==> src/rtl/mixer_scheduler_if.sv <==
// Stream bundle for the mixer: per-channel sample inputs
// and the single mixed output, each with valid/ready.
interface mixer_scheduler_if #(
  parameter int AUDIO_WIDTH_P    = 24,
  parameter int NR_OF_CHANNELS_P = 4
) ();

  logic [NR_OF_CHANNELS_P-1:0][AUDIO_WIDTH_P-1:0] channel_data;
  logic [NR_OF_CHANNELS_P-1:0] channel_valid;
  logic [NR_OF_CHANNELS_P-1:0] channel_ready;
  logic [AUDIO_WIDTH_P-1:0]    mixed_data;
  logic                        mixed_valid;
  logic                        mixed_ready;

  modport master (
    output channel_data,
    output channel_valid,
    input  channel_ready,
    input  mixed_data,
    input  mixed_valid,
    output mixed_ready
  );

  modport slave (
    input  channel_data,
    input  channel_valid,
    output channel_ready,
    output mixed_data,
    output mixed_valid,
    input  mixed_ready
  );

endinterface

==> src/rtl/mixer_scheduler.sv <==
// Multi-channel gain mixer: one shared multiplier walks the
// channels serially, then applies master gain with saturation.
module mixer_scheduler #(
  parameter int AUDIO_WIDTH_P    = 24,
  parameter int GAIN_WIDTH_P     = 16,
  parameter int NR_OF_CHANNELS_P = 4,
  parameter int Q_BITS_P         = 8
) (
  input  logic clk,
  input  logic rst,
  mixer_scheduler_if.slave bus,
  input  logic [NR_OF_CHANNELS_P-1:0][GAIN_WIDTH_P-1:0] cr_channel_gain,
  input  logic [GAIN_WIDTH_P-1:0]     cr_output_gain,
  input  logic [NR_OF_CHANNELS_P-1:0] cr_channel_enable,
  output logic [15:0]                 sr_clip_count,
  output logic                        sr_busy
);

  localparam int N      = NR_OF_CHANNELS_P;
  localparam int AW     = AUDIO_WIDTH_P;
  localparam int GW     = GAIN_WIDTH_P;
  localparam int IDX_W  = $clog2(N);
  localparam int ACC_W  = AW + GW + $clog2(N) + 1;
  localparam int PROD_W = ACC_W + GW + 1;

  localparam logic signed [PROD_W-1:0] SAT_MAX =
    {{(PROD_W-AW+1){1'b0}}, {(AW-1){1'b1}}};
  localparam logic signed [PROD_W-1:0] SAT_MIN =
    {{(PROD_W-AW+1){1'b1}}, {(AW-1){1'b0}}};

  typedef enum logic [1:0] {
    IDLE, MAC, GAIN, OUT
  } state_t;

  state_t state, state_nxt;

  logic [N-1:0]             pending;
  logic signed [AW-1:0]     capture [N];
  logic signed [ACC_W-1:0]  acc;
  logic [IDX_W-1:0]         idx;
  logic [N-1:0]             mask;
  logic [AW-1:0]            mixed_q;

  logic                     start;
  logic                     mac_last;
  logic signed [PROD_W-1:0] mul_a;
  logic signed [PROD_W-1:0] mul_b;
  logic signed [PROD_W-1:0] prod;
  logic signed [PROD_W-1:0] scaled;
  logic                     clip_hi;
  logic                     clip_lo;
  logic [AW-1:0]            sat_val;

  assign start = (|cr_channel_enable) &&
    ((pending & cr_channel_enable) == cr_channel_enable);
  assign mac_last = (idx == IDX_W'(N-1));

  assign bus.channel_ready = ~pending;
  assign bus.mixed_data    = mixed_q;

  // Shared multiplier: channel term during MAC, master gain in GAIN.
  always_comb begin
    mul_a = PROD_W'(capture[idx]);
    mul_b = $signed(PROD_W'(cr_channel_gain[idx]));
    if (state == GAIN) begin
      mul_a = PROD_W'(acc);
      mul_b = $signed(PROD_W'(cr_output_gain));
    end
    prod    = mul_a * mul_b;
    scaled  = prod >>> Q_BITS_P;
    clip_hi = scaled > SAT_MAX;
    clip_lo = scaled < SAT_MIN;
    sat_val = scaled[AW-1:0];
    if (clip_hi) sat_val = {1'b0, {(AW-1){1'b1}}};
    if (clip_lo) sat_val = {1'b1, {(AW-1){1'b0}}};
  end

  // State register.
  always_ff @(posedge clk) begin
    if (rst) state <= IDLE;
    else     state <= state_nxt;
  end

  // Next-state logic.
  always_comb begin
    state_nxt = state;
    unique case (state)
      IDLE: if (start) state_nxt = MAC;
      MAC:  if (mac_last) state_nxt = GAIN;
      GAIN: state_nxt = OUT;
      OUT:  if (bus.mixed_ready) state_nxt = IDLE;
      default: state_nxt = IDLE;
    endcase
  end

  // Moore outputs decoded from state.
  always_comb begin
    bus.mixed_valid = (state == OUT);
    sr_busy         = (state != IDLE);
  end

  // Capture slots, accumulator, output register and clip counter.
  always_ff @(posedge clk) begin
    if (rst) begin
      pending       <= '0;
      acc           <= '0;
      idx           <= '0;
      mask          <= '0;
      mixed_q       <= '0;
      sr_clip_count <= '0;
      for (int i = 0; i < N; i++) capture[i] <= '0;
    end else begin
      for (int i = 0; i < N; i++) begin
        if (bus.channel_valid[i] && !pending[i]) begin
          capture[i] <= bus.channel_data[i];
          pending[i] <= 1'b1;
        end
      end
      unique case (state)
        IDLE: begin
          if (start) begin
            mask <= cr_channel_enable;
            acc  <= '0;
            idx  <= '0;
          end
        end
        MAC: begin
          if (mask[idx]) begin
            acc          <= acc + $signed(scaled[ACC_W-1:0]);
            pending[idx] <= 1'b0;
          end
          idx <= idx + IDX_W'(1);
        end
        GAIN: begin
          mixed_q <= sat_val;
          if ((clip_hi || clip_lo) && sr_clip_count != 16'hFFFF)
            sr_clip_count <= sr_clip_count + 16'd1;
        end
        default: ;
      endcase
    end
  end

endmodule
==> src/flat_wrapper.sv <==
// flat-port wrapper written by rule: the top's interface ports become plain ports
module mixer_scheduler_flat 
#(
  parameter int AUDIO_WIDTH_P    = 24,
  parameter int GAIN_WIDTH_P     = 16,
  parameter int NR_OF_CHANNELS_P = 4,
  parameter int Q_BITS_P         = 8
)
  (clk, rst, cr_channel_gain, cr_output_gain, cr_channel_enable, sr_clip_count, sr_busy, bus_channel_data, bus_channel_valid, bus_channel_ready, bus_mixed_data, bus_mixed_valid, bus_mixed_ready);
  mixer_scheduler_if #(.AUDIO_WIDTH_P(AUDIO_WIDTH_P), .NR_OF_CHANNELS_P(NR_OF_CHANNELS_P)) bus_i ();
  input  logic clk;
  input  logic rst;
  input  logic [NR_OF_CHANNELS_P-1:0][GAIN_WIDTH_P-1:0] cr_channel_gain;
  input  logic [GAIN_WIDTH_P-1:0] cr_output_gain;
  input  logic [NR_OF_CHANNELS_P-1:0] cr_channel_enable;
  output logic [15:0] sr_clip_count;
  output logic sr_busy;
  input wire logic [$bits(bus_i.channel_data)-1:0] bus_channel_data;
  input wire logic [$bits(bus_i.channel_valid)-1:0] bus_channel_valid;
  output wire logic [$bits(bus_i.channel_ready)-1:0] bus_channel_ready;
  output wire logic [$bits(bus_i.mixed_data)-1:0] bus_mixed_data;
  output wire logic [$bits(bus_i.mixed_valid)-1:0] bus_mixed_valid;
  input wire logic [$bits(bus_i.mixed_ready)-1:0] bus_mixed_ready;
  assign bus_i.channel_data = bus_channel_data;
  assign bus_i.channel_valid = bus_channel_valid;
  assign bus_channel_ready = bus_i.channel_ready;
  assign bus_mixed_data = bus_i.mixed_data;
  assign bus_mixed_valid = bus_i.mixed_valid;
  assign bus_i.mixed_ready = bus_mixed_ready;
  mixer_scheduler #(.AUDIO_WIDTH_P(AUDIO_WIDTH_P), .GAIN_WIDTH_P(GAIN_WIDTH_P), .NR_OF_CHANNELS_P(NR_OF_CHANNELS_P), .Q_BITS_P(Q_BITS_P)) u_core (.clk(clk), .rst(rst), .bus(bus_i), .cr_channel_gain(cr_channel_gain), .cr_output_gain(cr_output_gain), .cr_channel_enable(cr_channel_enable), .sr_clip_count(sr_clip_count), .sr_busy(sr_busy));
endmodule
==> config.mk <==
export PLATFORM = asap7
export DESIGN_NAME = mixer_scheduler_flat
export DESIGN_NICKNAME = d
export VERILOG_FILES = /design/src/rtl/mixer_scheduler_if.sv /design/src/rtl/mixer_scheduler.sv /design/src/flat_wrapper.sv
export SDC_FILE = /design/constraint.sdc
export NUM_CORES = 2
export LEC_CHECK = 0
export BUFFER_PORTS_ARGS = -buffer_cell BUFx2_ASAP7_75t_R
export CAP_MARGIN = 10
export CORE_ASPECT_RATIO = 0.9
export CORE_MARGIN = 1.2
export CORE_UTILIZATION = 25
export CORNER = TC
export DETAILED_ROUTE_END_ITERATION = 16
export PLACE_DENSITY = 0.43
export SETUP_SLACK_MARGIN = 30.0
export SYNTH_ARGS = -nofsm -noshare
export SYNTH_HDL_FRONTEND = slang
export SYNTH_SLANG_ARGS = --single-unit
==> constraint.sdc <==
# times in ps, capacitances in fF
create_clock -name clk -period 3710 [get_ports clk]
set_clock_uncertainty 20 [all_clocks]
set_input_delay 371 -clock clk [delete_from_list [all_inputs] [get_ports clk]]
set_output_delay 371 -clock clk [all_outputs]
set_load 2 [all_outputs]
==> impl_results.md <==
- Status: complete, no violations
- DRC viols: 0
- CTS Root Cell: BUFx16f
- Crit path kind: input pin to flop
- Yosys reg bits: 193
- Max_cap viols: 0
- Endpoint, Worst Hold: u_core.sr_clip_count[15]$_SDFFE_PP0P_
- Synthesized net count: 5,799
- Global-route usage over all layers: 7.56%
- Post-CTS sizing: 0
- Total setup buffers inserted after CTS: 0
- Die area: 2400 um2
- Synthesized instance count: 4,993
- Area growth, synth to finish: 4.83%
- Core Region: 2140 um2
- Max FO, Critical Path: 43
- Vias in the first global route: 37,886
- CP bufs+invs: 3
- Rows: 162
- Post-route antenna net violation count: 0
- Hold buffer count at cts: 0
- Worst-path clk slew: 15 ps
- Hold_sp: u_core.sr_clip_count[15]$_SDFFE_PP0P_
- Dpl hpwl: 12,000 um
- CTS Buffer Depth: 2
- CP startpoint kind: input pin
- Clk sink count: 193
- WL M4: 1000 um
- R2R Setup Slk: 2033 ps
- First-pass GRT wire length: 22,600 um
- Yosys warns: 1
- 1st-pass router iterations: 4
- Synthesized area: 541 um2
- First DRT Iteration DRCs: 763
- Fin crit share: 47.4%
- Die Ht: 46.5 um
- Worst-case headroom to the max-slew limit: 1.92%
- Fill cells: 10,185
- Post-synth top flop: DFFHQNx1
- Hold Fails Final Rpt: 0
- Total CTS buffers: 17
- Post-layout net count: 5,844
- Worst Reg-to-Reg Cells: 36
- CP Capture Type: flop
- Dominant cell type by area after synthesis: FAx1
- WP data arrival: 1791 ps
- Routed wl M3: 7750 um
- Max Fclk: 0.569 GHz
- N_diodes: 0
- Via count: 39,666
- Slew Viols, Final: 0
- Top Ports: 233
- Setup violations, final: 0
- CTS tree: done
- Post-synthesis sequential area ratio: 10.4%
- Setup TNS: 0 ps
- GR Overflow Total: 0
- Top cells by count, synth: 1,313 x INVx1, 646 x AND2x2, 619 x FAx1, 325 x NAND2x1, 228 x BUFx2
- Slew @ Worst Pin: 314 ps
- Tmin final: 1757 ps
- Count leader, synth: INVx1
- Worst-skew pair later-pin latency: 75 ps
- Final WS setup: 1953 ps
- Max incr delay on CP: 140 ps
- Share of cells above drive strength 1: 34.8%
- Port buffer count: 232
- Routed M2 length: 6240 um
- Distinct cells, synth: 48
- Synth top area share: 23.3%
- H-tree Lvls: 4
- Pre-CTS setup slack: 1865 ps
- Die width: 51.5 um
- RSZ-0062 raised after global routing: no
- Largest net degree at the start of global routing: 54
- Worst Hold Class: flop to flop
- Delay-heaviest family, CP: simple AND/OR/NAND/NOR gates
- Crit-path slowest cell: FAx1
- Synthesized area per cell: 0.108 um2
- Area contributors post-synth: FAx1 23%, INVx1 11%, AND2x2 10%, DFFHQNx1 10%, NAND2x1 5.3%
- Vias per std cell: 7.27
- RR Startpoint: u_core.state[1]$_SDFFE_PP0P_
- Routability cong.: 0.576
- Routed WL: 15,200 um
- Reg2reg end: u_core.sr_clip_count[14]$_SDFFE_PP0P_
- Hold path cells: 1
- Critical Path RT: 3744 ps
- Ys async rst share: 0%
- Initial Util: 25.3%
- Routed WL per cell: 2.78 um
## state kept, by name, summed over array words and instances, names as in the netlist, named ones only
name,count
u_core.sr_clip_count,16
u_core.capture,96
u_core.pending,4
u_core.acc,43
u_core.mask,4
u_core.idx,2
u_core.bus.mixed_data,24
u_core.state,2
## metrics by stage
stage / hold slack (ps) / util (%) / cell area, um2 / cells
3_3_place_gp: 38.5 / 25.9 / 555 / 5418
3_5_place_dp: 38.6 / 25.9 / 555 / 5423
2_1_floorplan: 35.1 / - / 541 / 4993
6_report: 38.7 / 26.5 / 568 / 5457
5_1_grt: 40.8 / 26.5 / 568 / 5457
4_1_cts: 38.8 / 26.5 / 567 / 5455
## metal layers
layer,part of all wire [%],vias up,track usage [%]
M7,0,-,0
M6,0,0,0
M5,1.2,0,0.616
M4,6.6,177,1.45
M3,51,1807,16.2
M2,41,23657,18.2
M1,-,14025,-
## layout by cell type (no fill, tap or decap), drive strengths merged, types with 11 or more instances in the layout
master and count:
INV 1319, AND2 646, FA 619, NAND2 326, BUF 286, DFFHQN 193, XNOR2 174, AO21 150
OA21 140, AND3 140, OA211 126, AO22 116, MAJ 110, OR2 104, OR3 103, XOR2 89
NOR2 62, AOI21 61, OAI21 50, NAND3 28, AO221 26, OR4 25, AND4 24, AO211 14
NOR3 13, OA31 13, CKINVDC 11
## worst max path at each step
stage | startpoint | end | slack (ps) | depth (start not counted)
final | cr_channel_gain[36] | u_core.sr_clip_count[14]$_SDFFE_PP0P_ | 1953 | 31
after global routing | cr_channel_gain[36] | u_core.sr_clip_count[14]$_SDFFE_PP0P_ | 1890 | 31
after CTS | cr_channel_gain[36] | u_core.sr_clip_count[14]$_SDFFE_PP0P_ | 1944 | 31
after detailed placement | cr_channel_gain[36] | u_core.sr_clip_count[14]$_SDFFE_PP0P_ | 1865 | 31
after global placement | cr_channel_gain[36] | u_core.sr_clip_count[14]$_SDFFE_PP0P_ | 1870 | 31
after floorplan | cr_channel_gain[40] | u_core.sr_clip_count[14]$_SDFFE_PP0P_ | 2097 | 37
## cells by family after synthesis
family                   Yosys count  share of synthesized area [%]
adder cells (fa/ha/maj)          729                           26.0
XOR/XNOR                         263                           7.79
buffers and inverters           1558                           14.0
flip-flops                       193                           10.4
AO/OA/AOI/OAI                    764                           16.9
AND/OR/NAND/NOR                 1486                           24.8
## cell type report
| cell class | count | area (um2) | share of cell area, % |
|---|---|---|---|
| inverter | 1316 | 57.6 | 10.2 |
| timing repair buffer | 268 | 20.8 | 3.66 |
| clock buffer | 18 | 7.52 | 1.33 |
| multi-input combinational | 3242 | 409 | 72.1 |
| sequential | 193 | 56.3 | 9.92 |
| clock inverter | 14 | 4.24 | 0.748 |
| tap | 406 | 11.8 | 2.09 |
## worst register-to-register path, delay by kind of cell, from the launching register on
family | cells | stage delay [ps]
simple gates | 17 | 630
buf+inv | 8 | 278
flops | 1 | 98
xor+xnor | 1 | 70
compound gates | 4 | 191
fa+ha+maj | 6 | 372
Power is not shown: default switching activity piles up to over one toggle a cycle in this logic, so the estimate is an artifact.
